$ cat config.mk
export PLATFORM = ihp-sg13g2
export DESIGN_NAME = add_share_arb
export DESIGN_NICKNAME = d
export VERILOG_FILES = /design/src/rtl/add_share_pkg.sv /design/src/rtl/add_share_pipe.sv /design/src/rtl/add_share_arb.sv
export SDC_FILE = /design/constraint.sdc
export NUM_CORES = 1
export LEC_CHECK = 0
export BUFFER_PORTS_ARGS = -buffer_cell sg13g2_buf_2
export CAP_MARGIN = 20
export CELL_PAD_IN_SITES_DETAIL_PLACEMENT = 1
export CELL_PAD_IN_SITES_GLOBAL_PLACEMENT = 1
export CORE_MARGIN = 22
export CORE_UTILIZATION = 35
export DETAILED_ROUTE_END_ITERATION = 12
export PLACE_DENSITY = 0.74
export SYNTH_ARGS = -nofsm -noshare
export SYNTH_HDL_FRONTEND = slang
export SYNTH_SLANG_ARGS = --single-unit
export TNS_END_PERCENT = 1
$ cat constraint.sdc
create_clock -name clk -period 2.1 [get_ports clk]
set_input_delay 0.105 -clock clk [delete_from_list [all_inputs] [get_ports clk]]
set_output_delay 0.105 -clock clk [all_outputs]
set_load 0.02 [all_outputs]
$ cat src/rtl/add_share_pkg.sv
// add_share_pkg: shared types, default sizes and round-robin pick for add_share_arb.
package add_share_pkg;
    typedef enum logic [1:0] {IDLE, ISSUE, WAIT, RESP} state_t;
    localparam int DEF_NUM_REQ = 4;
    localparam int DEF_DW = 2;
    localparam int DEF_LAT = 1;
    // First set bit of valid at or above ptr, wrapping at n; callers size-limit to 8 requesters.
    function automatic logic [2:0] rr_pick(input logic [7:0] valid, input logic [2:0] ptr, input logic [3:0] n);
        logic [2:0] pick;
        logic [3:0] idx;
        logic found;
        pick = '0;
        found = 1'b0;
        for (int k = 0; k < 8; k++) begin
            idx = {1'b0, ptr} + 4'(k);
            if (idx >= n) idx = idx - n;
            if (4'(k) < n && !found && valid[idx[2:0]]) begin
                pick = idx[2:0];
                found = 1'b1;
            end
        end
        return pick;
    endfunction
endpackage

$ cat src/rtl/add_share_pipe.sv
// add_share_pipe: LAT-stage registered adder, DW-bit operands, DW+1-bit result.
module add_share_pipe #(
    parameter int DW  = 2,
    parameter int LAT = 1
) (
    input  logic          clk,
    input  logic          rst,
    input  logic [DW-1:0] a,
    input  logic [DW-1:0] b,
    output logic [DW:0]   sum
);
    logic [DW:0] stage [LAT];
    always_ff @(posedge clk or posedge rst) begin
        if (rst) begin
            for (int i = 0; i < LAT; i++) stage[i] <= '0;
        end else begin
            stage[0] <= {1'b0, a} + {1'b0, b};
            for (int i = 1; i < LAT; i++) stage[i] <= stage[i-1];
        end
    end
    assign sum = stage[LAT-1];
endmodule

$ cat src/rtl/add_share_arb.sv
// add_share_arb: round-robin sequencer sharing one registered adder among NUM_REQ requesters.
// Define ADD_SHARE_ARB_SAT_EN to saturate rsp_sum on overflow instead of wrapping.
module add_share_arb
    import add_share_pkg::*;
#(
    parameter int NUM_REQ = DEF_NUM_REQ,
    parameter int DW      = DEF_DW,
    parameter int LAT     = DEF_LAT,
    parameter int IDW     = $clog2(NUM_REQ)
) (
    input  logic                  clk,
    input  logic                  rst,
    input  logic [NUM_REQ-1:0]    req_valid,
    output logic [NUM_REQ-1:0]    req_ready,
    input  logic [NUM_REQ*DW-1:0] req_a,
    input  logic [NUM_REQ*DW-1:0] req_b,
    output logic                  rsp_valid,
    input  logic                  rsp_ready,
    output logic [IDW-1:0]        rsp_id,
    output logic [DW-1:0]         rsp_sum,
    output logic                  rsp_carry
);
    localparam int CW = LAT > 1 ? $clog2(LAT) : 1;
    state_t state, state_nx;
    logic [IDW-1:0] ptr, g, g_q;
    logic [DW-1:0] a_q, b_q, add_a, add_b, res_sum;
    logic [DW:0] add_out;
    logic [CW-1:0] cnt;
    logic any_req;

    assign any_req = |req_valid;
    assign g = IDW'(rr_pick(8'(req_valid), 3'(ptr), 4'(NUM_REQ)));

    add_share_pipe #(.DW(DW), .LAT(LAT)) u_pipe (
        .clk (clk),
        .rst (rst),
        .a   (add_a),
        .b   (add_b),
        .sum (add_out)
    );

`ifdef ADD_SHARE_ARB_SAT_EN
    assign res_sum = add_out[DW] ? '1 : add_out[DW-1:0];
`else
    assign res_sum = add_out[DW-1:0];
`endif

    always_ff @(posedge clk or posedge rst) begin
        if (rst) state <= IDLE;
        else     state <= state_nx;
    end

    always_comb begin
        state_nx = state;
        case (state)
            IDLE:    state_nx = any_req ? ISSUE : IDLE;
            ISSUE:   state_nx = WAIT;
            WAIT:    state_nx = cnt == '0 ? RESP : WAIT;
            default: state_nx = rsp_ready ? IDLE : RESP;
        endcase
    end

    // rst gates the grant so no requester sees ready while the block is held in reset
    always_comb begin
        req_ready = (state == IDLE && any_req && !rst) ? NUM_REQ'(1) << g : '0;
        rsp_valid = state == RESP;
        add_a     = state == ISSUE ? a_q : '0;
        add_b     = state == ISSUE ? b_q : '0;
    end

    always_ff @(posedge clk or posedge rst) begin
        if (rst) begin
            ptr       <= '0;
            g_q       <= '0;
            a_q       <= '0;
            b_q       <= '0;
            cnt       <= '0;
            rsp_id    <= '0;
            rsp_sum   <= '0;
            rsp_carry <= 1'b0;
        end else begin
            if (state == IDLE && any_req) begin
                a_q <= req_a[g*DW +: DW];
                b_q <= req_b[g*DW +: DW];
                g_q <= g;
            end
            if (state == ISSUE) cnt <= CW'(LAT - 1);
            else if (state == WAIT && cnt != '0) cnt <= cnt - 1'b1;
            if (state == WAIT && cnt == '0) begin
                rsp_carry <= add_out[DW];
                rsp_sum   <= res_sum;
                rsp_id    <= g_q;
            end
            if (state == RESP && rsp_ready) ptr <= g_q == IDW'(NUM_REQ - 1) ? '0 : g_q + 1'b1;
        end
    end
endmodule

# Yosys cells after proc, flatten, opt, wreduce, memory -nomap -nowiden
# Cells that the tools add are included.
classes:
  addsub: 10
  mul: 0
  div: 0
  magnitude_cmp: 8
  n_eq_ne: 4
  shifts: 3
  mux: 29
  bitwise: 1
  reduce_logical: 15
op_table:
  columns: ["op", "count"]
  rows:
  - ["3-bit by 4-bit < comparator with 1-bit output (second input constant)", 4]
  - ["2-bit 2-to-1 mux", 8]
  - ["8-bit by 4-bit variable part select with 2-bit output", 2]
  - ["1-bit binary-select mux with 3-bit select", 4]
  - ["3-bit 2-to-1 mux", 4]
  - ["1-bit 2-to-1 mux", 11]
  - ["3-bit >= comparator (second input constant)", 3]
  - ["3-bit subtractor (second input constant)", 3]
  - ["1-bit logical AND", 8]
  - ["2-bit by 2-bit adder with 3-bit output (second input constant)", 2]
  - ["2-bit equality test (second input constant)", 3]
  - ["2-bit one-hot mux with 3 select lines", 1]
  - ["1-bit zero test", 4]
  - ["4-bit 2-to-1 mux", 1]
  - ["4-bit OR reduction", 1]
  - ["1-bit by 2-bit left shift with 4-bit output (first input constant)", 1]
  - ["2-bit by 1-bit adder with 3-bit output (second input constant)", 1]
  - ["2-bit by 2-bit adder with 3-bit output", 1]
  - ["2-bit by 3-bit >= comparator with 1-bit output (second input constant)", 1]
  - ["2-bit by 3-bit subtractor with 3-bit output (second input constant)", 1]
  - ["2-bit by 1-bit adder with 2-bit output (second input constant)", 1]
  - ["2-bit by 1-bit equality test with 1-bit output (second input constant)", 1]
  - ["2-bit zero test", 1]
  - ["2-bit nonzero test", 1]
  - ["2 further kinds", 2]
totals:
  regBits: 19
  latchBits: 0
  ram_bits: 0
  rom_bits: 0
  in_bits: 23
  output_inout_bits: 10
  elab_cells: 80
  n_memories: 0

# Logic depth before layout (Yosys ltp)
# Gate-level depths: netlist (run 1).
depth:
  word_depth: 16
  ltp_mapped: 6

# Modules after synthesis
# A second synthesis (run 1) with hierarchy kept.
hier_totals:
  cells_unflattened: 110
  area_unflattened_um2: 1917.8
modules_own_cells:
  columns: ["mod", "instances", "cells_per_inst", "area_per_inst_um2", "seq_area_each_um2"]
  rows:
  - ["add_share_arb", 1, 99, 1691.0, 783.8]
  - ["add_share_pipe", 1, 11, 226.8, 147.0]

# Least setup slack after synthesis (run 1)
# No wires, ideal clock.
synth_timing:
  path_kind: "reg-to-output"
  from: "reg ptr[1]"
  to: "out req_ready[0]"
  arrival_ns: 0.884
  t_required_ns: 1.995
  slack_ns: 1.111
  path_stages_with_launch: 5
  n_path_buf: 0
  cell_sequence: "dfrbpq_1 nand2_2 a221oi_1 o21ai_1 nor3_1"
synth_via:
  elab_chain_cells: 16
  word_cells_on_any_way: 38
synth_rtl:
  columns: ["item", "line", "text"]
  rows:
  - ["start: declaration", "add_share_arb.sv:25", "logic [IDW-1:0] ptr, g, g_q;"]
  - ["start signal: assignment", "add_share_arb.sv:94", "if (state == RESP && rsp_ready) ptr <= g_q == IDW'(NUM_REQ - 1) ? '0 : g_q + 1'b1;"]
  - ["branches (longest 13 deep; another with 2-bit by 1-bit adder with 3-bit output)", null, null]
  - ["2-bit 2-to-1 mux (*)", "add_share_pkg.sv:17", "if (4'(k) < n && !found && valid[idx[2:0]]) begin"]
  - ["1-bit by 2-bit left shift with 4-bit output (*)", "add_share_arb.sv:65", "req_ready = (state == IDLE && any_req && !rst) ? NUM_REQ'(1) << g : '0;"]
  - ["4-bit 2-to-1 mux (*)", "add_share_arb.sv:65", null]
  - ["end: declaration", "add_share_arb.sv:14", "output logic [NUM_REQ-1:0] req_ready,"]
# Mark *: on every way between the ends. The select of a mux whose other input is x is not followed.

# Final worst setup path (run 1)
layout_timing:
  from: "reg ptr[1]"
  to: "out req_ready[1]"
# Same word-level chain as after synthesis.

==> results of run 1 <==
## metrics by stage
step                instance area (um^2)  hold slack, ns  util [%]
floorplan                           1860           0.179         -
global placement                    2140           0.256      41.1
detailed placement                  2140           0.266      41.1
CTS                                 2220          0.0692      42.6
global route                        2220          0.0761      42.6
finish                              2220          0.0756      42.6
## final cells by class
class / count / area share (%)
Clock buffer: 5 / 3.27
Clock inverter: 1 / 0.245
Inverter: 9 / 2.21
Multi-Input combinational cell: 76 / 37.9
Sequential cell: 19 / 41.9
Timing Repair Buffer: 36 / 14.4
## report_power, final
part | total [uW] | switching, uW | internal (uW)
clock | 168 | 78.9 | 88.8
sequential | 764 | 70.1 | 694
combinational | 421 | 218 | 202
total | 1350 | 367 | 985
## synthesized netlist by cell type, drive strengths merged
library cell | instances | area [um^2]
nor2 | 6 | 50.8
a221oi | 9 | 131
inv | 9 | 49.0
dfrbpq | 19 | 931
a22oi | 4 | 43.4
a21o | 1 | 12.7
and2 | 12 | 109
or2 | 1 | 9.07
or3 | 1 | 12.7
xnor2 | 4 | 58.1
nand2 | 8 | 61.7
nor3 | 5 | 59.9
buf | 3 | 38.1
nand3b | 1 | 12.7
mux2 | 5 | 90.7
nor4 | 1 | 10.9
nand2b | 5 | 50.8
o21ai | 5 | 45.4
a21oi | 6 | 65.3
nor2b | 2 | 18.1
## worst max-delay path by stage
stage	to	slack, ns	cells past startpoint
2_1_floorplan	req_ready[0]	1.11	4
3_3_place_gp	req_ready[1]	0.99	5
3_5_place_dp	b_q[0]	0.95	6
4_1_cts	req_ready[1]	0.77	5
5_1_grt	req_ready[1]	0.62	5
6_report	req_ready[1]	0.77	5
## worst max-delay path: cells and delay by family, from the launching register on
| kind | cells | cell delay (ns) |
|---|---|---|
| compound gates | 2 | 0.44 |
| simple gates | 2 | 0.21 |
| buf+inv | 1 | 0.14 |
| flops | 1 | 0.24 |
## routing by layer
metal	GRT usage [%]	wire, um	up-vias
Metal5	0	0	-
Metal4	0	23	0
Metal3	7.47	1920	6
Metal2	8.83	1790	374
Metal1	-	-	468
## state kept, by name, indices dropped and copies added, names as in the netlist
| register | cells |
|---|---|
| rsp_sum | 2 |
| b_q | 2 |
| ptr | 2 |
| g_q | 2 |
| u_pipe.sum | 3 |
| state | 2 |
| cnt | 1 |
| rsp_carry | 1 |
| a_q | 2 |
| rsp_id | 2 |
## kinds of logic after synthesis
| kind of cell | Yosys count |
|---|---|
| buffers and inverters | 12 |
| multiplexers | 5 |
| AND/OR/NAND/NOR | 42 |
| AO/OA/AOI/OAI | 25 |
| flip-flops | 19 |
| XOR/XNOR | 4 |
==> qor.csv, run 1 <==
metric,value,unit
Setup Viol. Count Final,0,
hold path depth,2,
WL per Instance,25.6,um
Tcrit/Tclk final,63.1,%
"commonest non-fill, non-tap cells in the layout","32 x buf_2, 19 x dfrbpq_1, 12 x and2_1",
f_max,755,MHz
post-synthesis compound-gate area fraction,16.0,%
Worst Setup Start Kind,register,
First DRT Iteration DRCs,32,
sequential fraction of the synthesis area,50.1,%
die area,0.0137,mm^2
setup slack after layout,0.775,ns
Post-CTS Setup Repair Bufs,0,
DR vias,848,
#FFs+latches synth,19,
initial core utilization,35.7,%
total global routing overflow,0,
Worst-Margin Slew,0.287,ns
Worst slew margin,88.5,%
Leakage,0.182,uW
Worst Hold End,state[1],
xor and xnor fraction of the mapped netlist area,3.12,%
Hold Crit Start,rsp_ready,
critical-path cell list,"nand2_2, a221oi_1, o21ai_1, nor3_1, buf_2",
Residual DRC,0,
post-placement cell count,140,
Avg Inst Size Synth,17.4,um^2
Worst R2R End,b_q[0],
syn_nets,130,
post-CTS resize count,0,
fin cells,146,
critical path start-end classification,register to output pin,
Placeable Area,0.00521,mm^2
Min-Delay Path Class,primary input to register,
Layout Skew,0.00577,ns
CTS H-tree depth,2,
I/O Pins,33,
Critical Path Source,ptr[1],
clock sink count,19,
"commonest non-fill, non-tap cell in the layout",buf_2,
Die H,117,um
Total GRT Usage,4.05,%
max-fanout violation count,0,
Critical Path Max Stage Delay,0.24,ns
Power Total,1350,uW
row cnt,19,
Routability Congestion,0.553,
CTS tree,done,
IO Port Bufs,32,
maximum VDD drop,0.00513,V
Post-Synthesis Cells,107,
Skew-Pair Late Insertion Delay,0.19,ns
antenna cells,0,
fraction of layout cells with a size suffix above 1,30.8,%
R2R setup slack,0.93,ns
clock tree root buffer cell,buf_4,
synth-to-layout area growth,19.3,%
CP max stage cell,dfrbpq_1,
antenna-violating nets left,0,
Crit path arrival time,1.22,ns
final count of pins violating max slew,0,
R2R cell count,6,
Post-Syn Area,0.00186,mm^2
max_cap viols,0,
status,"complete, no violations",
post-synthesis simple-gate area fraction,21.3,%
largest net degree at the start of global routing,9,
RSZ-0062 raised after global routing,no,
WL final,3.74,mm
hold buffers post-CTS,0,
reg2reg start,ptr[1],
setup_tns,0,ns
Syn. warnings,1,
Tmin final,1.33,ns
clock buffer depth,2,
worst path required time,2.00,ns
Post-layout nets,170,
fillers,387,
pre-CTS setup slack,0.948,ns
largest family of logic cells by synthesized area,simple AND/OR/NAND/NOR gates,
synth unique cells,26,
final hold vios,0,
FF+latch area,931,um^2
drt first pass iters,4,
num tapcells,0,
DP HPWL,3.16,mm
CTS clock-pin slew for the worst setup and hold paths,0.04,ns
first-pass GRT wire length,6.17,mm
Die Span X,117,um
initial antenna violation count,0,
vias in the first global route,976,
clock buffer count from CTS,5,
CP endpoint kind,output pin,
vias per inst,5.81,
Multi-input gate area,842,um^2
CP Max Fanout,6,
PwrDens,610,mW/mm^2
post-synthesis mux area share,4.88,%
(Power assumes the default switching activity.)
==> run 2: changes to the inputs <==
--- a/config.mk
+++ b/config.mk
@@ -12,7 +12,7 @@
 export CORE_MARGIN = 22
 export CORE_UTILIZATION = 35
 export DETAILED_ROUTE_END_ITERATION = 12
-export PLACE_DENSITY = 0.74
+export PLACE_DENSITY = 0.77
 export SYNTH_ARGS = -nofsm -noshare
 export SYNTH_HDL_FRONTEND = slang
 export SYNTH_SLANG_ARGS = --single-unit
==> constraint.sdc (replaced) <==
create_clock -name clk -period 1.1 [get_ports clk]
set_input_delay 0.055 -clock clk [delete_from_list [all_inputs] [get_ports clk]]
set_output_delay 0.055 -clock clk [all_outputs]
set_load 0.02 [all_outputs]
==> run 2 against run 1 <==
  * The flow now finishes with violations (setup timing)
  * Cell count is 6.2% higher
  * Critical path type unchanged
  * Combinational power is 110% higher
  * Via count is 3.3% higher
  * Sequential power is 91% higher
  * Global-route usage is 0.10 points higher
  * Non-clock buffer count is 9 higher
  * Register-to-register slack worse by 0.91 ns
  * Die area stayed put
  * Clock skew is 0.0020 ns lower
  * Clock-buffer cell count stayed put
  * Utilization is 2.4 points higher
  * Hold slack worse by 0.057 ns
==> qor.csv, run 2 (synthesis results as in run 1) <==
metric,value,unit,change
Placeable Area,0.00521,mm^2,unchanged
Min-Delay Path Class,primary input to register,,
row cnt,19,,unchanged
Tcrit/Tclk final,106,%,
hold_ws,0.0186,ns,-0.0570 ns
f_max,855,MHz,
internal power,1950,uW,+97%
clock buffer count from CTS,5,,unchanged
fraction of layout cells with a size suffix above 1,33.5,%,+2.7 points
IO Port Bufs,32,,unchanged
WL final,3.97,mm,+6.4%
drt first pass iters,4,,unchanged
clock buffer depth,2,,unchanged
Multi-input gate area,847,um^2,+0.65%
Crit path arrival time,1.12,ns,-0.10 ns
WL per Instance,25.6,um,+0.19%
antenna-violating nets left,0,,unchanged
PwrDens,1140,mW/mm^2,+87%
setup slack after layout,-0.0702,ns,-0.845 ns
I/O Pins,33,,unchanged
CTS H-tree depth,2,,unchanged
die area,0.0137,mm^2,unchanged
synth-to-layout area growth,26.0,%,
Worst slew margin,88.8,%,+0.23 points
Worst Setup Start Kind,register,,
antenna cells,0,,unchanged
fillers,388,,+0.26%
First DRT Iteration DRCs,56,,+75%
Skew-Pair Late Insertion Delay,0.18,ns,about the same
Hold Crit Start,rsp_ready,,
Layout Skew,0.00378,ns,-0.00200 ns
"commonest non-fill, non-tap cell in the layout",buf_2,,
max-fanout violation count,0,,unchanged
failing checks,setup timing,,
Seq pwr share,54.8,%,-1.7 points
Residual DRC,0,,unchanged
final count of pins violating max slew,0,,unchanged
Critical Path Source,ptr[1],,
max_cap viols,0,,unchanged
FF+latch area,934,um^2,+0.39%
DR vias,876,,+3.3%
initial antenna violation count,0,,unchanged
maximum VDD drop,0.00898,V,+75%
Die Span X,117,um,unchanged
largest net degree at the start of global routing,9,,unchanged
status,"complete, but fails checks",,
"commonest non-fill, non-tap cells in the layout","32 x buf_2, 17 x dfrbpq_1, 11 x and2_1",,
initial core utilization,35.7,%,unchanged
total global routing overflow,0,,unchanged
vias per inst,5.65,,-2.7%
hold buffers post-CTS,0,,unchanged
RSZ-0062 raised after global routing,yes,,
critical path start-end classification,register to output pin,,
Routability Congestion,0.565,,+2.3%
DP HPWL,3.17,mm,+0.28%
clock network power share,11.9,%,-0.5 points
vias in the first global route,1007,,+3.2%
Tmin final,1.17,ns,
CTS clock-pin slew for the worst setup and hold paths,0.04,ns,about the same
Worst-Margin Slew,0.281,ns,-0.00584 ns
Setup Viol. Count Final,4,,+4
number of flip-flops under the largest register name,3,,unchanged
Total GRT Usage,4.15,%,+0.10 points
first-pass GRT wire length,6.18,mm,+0.11%
reg2reg start,ptr[1],,
Post-layout nets,179,,+5.3%
worst path required time,1.04,ns,-0.96 ns
clock tree root buffer cell,buf_4,,
CP endpoint kind,output pin,,
Leakage,0.175,uW,-3.7%
clock sink count,19,,unchanged
P_sw,730,uW,+99%
final hold vios,0,,unchanged
setup_tns,-0.193,ns,-0.193 ns
Die H,117,um,unchanged
CTS tree,done,,
Logic pwr share,33.3,%,+2.2 points
CP Max Fanout,5,,-1
num tapcells,0,,unchanged
Net Sw Frac,27.3,%,+0.13 points
[run 2: cell count changes in the layout (fill, tap and decap cells not counted), sizes merged]
cell,previous run,this run
buf,41,50
[run 2: critical path, stage by stage (launching register included)]
cell and delay [ns]:
dfrbpq_2 0.22, nand2b_1 0.10, a21oi_2 0.08, or3_1 0.19, buf_2 0.10, nor3_1 0.11, buf_2 0.13
[run 2: path summary, 6_finish.rpt]
check | cells after the start | slack (ns) | end
min | 2 | 0.02 | state[1]
max | 6 | -0.07 | req_ready[1]
max reg2reg | 7 | 0.02 | b_q[0]
min reg2reg | 2 | 0.29 | cnt
min in group asynchronous | 2 | 0.14 | g_q[1]
max in group asynchronous | 3 | 0.67 | u_pipe.sum[0]
[run 2: power by group through the flow]
stage	Combinational (uW)	Sequential, uW	Clock [uW]
2_1_floorplan	592	1480	0
3_3_place_gp	803	1460	0
3_5_place_dp	826	1470	0
4_1_cts	863	1470	328
5_1_grt	995	1490	357
6_report	891	1460	319
[run 2: metal layers]
layer / wire length [um] / track usage [%] / vias up
Metal1: - / - / 486
Metal2: 2000 / 9.18 / 388
Metal3: 1970 / 7.57 / 2
Metal4: 2 / 0 / 0
Metal5: 0 / 0 / -
[run 2: final cells by class]
cell class | count | area share (%)
clock inverters | 1 | 0.232
clock buffers | 5 | 3.10
repair buffers | 45 | 18.5
flip-flops and latches | 19 | 39.9
inverters | 9 | 2.09
multi-input cells | 76 | 36.2
[run 2: per-stage QoR]
stage,power (uW),utilization [%],cell area [um^2],worst slack [ns],std cells
2_1_floorplan,2070,-,1860,0.134,107
3_3_place_gp,2260,41.5,2160,0.0655,143
3_5_place_dp,2300,41.5,2160,-0.00149,143
4_1_cts,2660,44.2,2300,-0.0695,154
5_1_grt,2840,45.0,2340,-0.160,155
6_report,2680,45.0,2340,-0.0702,155
[run 2: repair_timing]
action	in CTS	in global routing
cloned	0	0
setup endpoints to repair	7	8
pin swaps	6	8
setup buffers	5	1
gates resized for setup	5	5
==> run 3: changes to the inputs <==
--- a/config.mk
+++ b/config.mk
@@ -12,6 +12,7 @@
 export CORE_MARGIN = 22
 export CORE_UTILIZATION = 35
 export DETAILED_ROUTE_END_ITERATION = 12
+export HOLD_SLACK_MARGIN = 0.05
 export PLACE_DENSITY = 0.77
 export SYNTH_ARGS = -nofsm -noshare
 export SYNTH_HDL_FRONTEND = slang
==> run 3 against run 2 <==
  * The run still ends with setup timing unresolved
  * Via count increased by 0.34%
  * Clock skew unchanged
  * Power about the same
  * Wire length unchanged
  * Hold slack improved by 0.090 ns
  * Clock power about the same
  * Worst setup slack about the same
  * Register-to-register slack about the same
  * Fmax about the same
==> qor.csv, run 3 (synthesis results as in run 1) <==
metric,value,unit,change
total global routing overflow,0,,unchanged
Die Span X,117,um,unchanged
Max Used Layer,Metal4,,
Leakage,0.174,uW,-0.67%
Tcrit/Tclk final,106,%,about the same
WL per Instance,25.5,um,-0.64%
clock network power share,11.9,%,about the same
Routability Congestion,0.565,,unchanged
antenna-violating nets left,0,,unchanged
"commonest non-fill, non-tap cell in the layout",buf_2,,
setup slack after layout,-0.0702,ns,-0.00000140 ns
I/O Pins,33,,unchanged
DP HPWL,3.17,mm,unchanged
Layout Skew,0.00378,ns,unchanged
Min-Delay Path Class,primary input to register,,
critical path start-end classification,register to output pin,,
finished layout cell area,0.00236,mm^2,+0.70%
clock sink count,19,,unchanged
WL final,3.97,mm,unchanged
number of flip-flops under the largest register name,3,,unchanged
Setup Viol. Count Final,4,,unchanged
Net Sw Frac,27.2,%,-0.040 points
internal power,1950,uW,about the same
first-pass GRT wire length,6.18,mm,unchanged
final hold vios,0,,unchanged
maximum VDD drop,0.00898,V,about the same
Seq pwr share,54.7,%,about the same
fillers,389,,+0.26%
Residual DRC,0,,unchanged
clock tree root buffer cell,buf_4,,
num tapcells,0,,unchanged
"commonest non-fill, non-tap cells in the layout","32 x buf_2, 17 x dfrbpq_1, 11 x and2_1",,
initial core utilization,35.7,%,unchanged
CTS clock-pin slew for the worst setup and hold paths,0.04,ns,about the same
Die H,117,um,unchanged
FF+latch area,934,um^2,unchanged
synth-to-layout area growth,26.8,%,
largest net degree at the start of global routing,9,,unchanged
Worst Setup Start Kind,register,,
CTS tree,done,,
clock buffer count from CTS,5,,unchanged
P_sw,729,uW,-0.10%
First DRT Iteration DRCs,57,,+1.8%
fraction of layout cells with a size suffix above 1,33.3,%,-0.22 points
row cnt,19,,unchanged
CTS H-tree depth,2,,unchanged
drt first pass iters,4,,unchanged
post-placement cell count,143,,unchanged
failing checks,setup timing,,
initial antenna violation count,0,,unchanged
CP Max Fanout,5,,unchanged
Crit path arrival time,1.12,ns,about the same
IO Port Bufs,32,,unchanged
Worst-Margin Slew,0.282,ns,+0.000912 ns
die area,0.0137,mm^2,unchanged
clock buffer depth,2,,unchanged
vias per inst,5.63,,-0.30%
Power Total,2680,uW,about the same
RSZ-0062 raised after global routing,yes,,
vias in the first global route,1012,,+0.50%
PwrDens,1130,mW/mm^2,-0.65%
Metal2 Wirelength,2.00,mm,-0.30%
hold_ws,0.108,ns,+0.0899 ns
status,"complete, but fails checks",,
f_max,855,MHz,about the same
CP endpoint kind,output pin,,
antenna cells,0,,unchanged
worst path required time,1.04,ns,about the same
R2R setup slack,0.02,ns,about the same
Tmin final,1.17,ns,+0.00000140 ns
Multi-input gate area,847,um^2,unchanged
Skew-Pair Late Insertion Delay,0.18,ns,about the same
Placeable Area,0.00521,mm^2,unchanged
Metal4 WL,2,um,unchanged
final count of pins violating max slew,0,,unchanged
Metal3 WL,1.97,mm,+0.25%
fin cells,156,,+0.65%
DR vias,879,,+0.34%
Worst slew margin,88.7,%,about the same
Placed Instance Area,0.00216,mm^2,unchanged
max-fanout violation count,0,,unchanged
max_cap viols,0,,unchanged
Total GRT Usage,4.15,%,unchanged
Post-layout nets,180,,+0.56%
Logic pwr share,33.4,%,about the same
setup_tns,-0.193,ns,-0.00000600 ns
==> run 3: cell types whose count changed in the layout (fill, tap and decap cells not counted), sizes merged <==
cell | previous run | this run
dlygate4sd3 | 0 | 1
==> run 3: final timing paths <==
kind	from	to	cells past startpoint
max	ptr[1]	req_ready[1]	6
min	req_a[0]	a_q[0]	3
max reg2reg	ptr[1]	b_q[0]	7
min reg2reg	cnt	cnt	2
max in group asynchronous	rst	u_pipe.sum[0]	3
min in group asynchronous	rst	g_q[1]	2
==> run 3: stage by stage <==
stage / setup WS (ns) / util (%)
2_1_floorplan: 0.134 / -
3_3_place_gp: 0.0655 / 41.5
3_5_place_dp: -0.00149 / 41.5
4_1_cts: -0.0695 / 44.5
5_1_grt: -0.160 / 45.3
6_report: -0.0702 / 45.3
==> run 3: layer usage <==
layer / vias to the layer above / track usage (%)
Metal3: 2 / 7.57
Metal1: 488 / -
Metal4: 0 / 0
Metal5: - / 0
Metal2: 389 / 9.18
==> run 3: worst max-delay path, cell delays in order, from the launching register on <==
cell	delay [ns]
dfrbpq_2	0.22
nand2b_1	0.10
a21oi_2	0.08
or3_1	0.19
buf_2	0.10
nor3_1	0.11
buf_2	0.13
==> run 3: final cells by class <==
type	count	share of cell area (%)
clock buffers	5	3.08
clock inverters	1	0.231
inverters	9	2.08
multi-input cells	76	35.9
flip-flops and latches	19	39.6
repair buffers	46	19.1
==> run 3: power by group through the flow <==
stage	sequential [uW]	clock, uW	combinational, uW
after floorplan	1480	0	592
after global placement	1460	0	803
after detailed placement	1470	0	826
after global routing	1490	357	997
after CTS	1470	328	865
final	1460	319	893
==> run 3: timing repair <==
item | CTS | global route
hold buffers | 1 | 0
pin swaps | 6 | 8
gates resized for setup | 5 | 5
endpoints found under the hold margin | 1 | 0
setup buffers | 5 | 1
setup endpoints to repair | 7 | 8
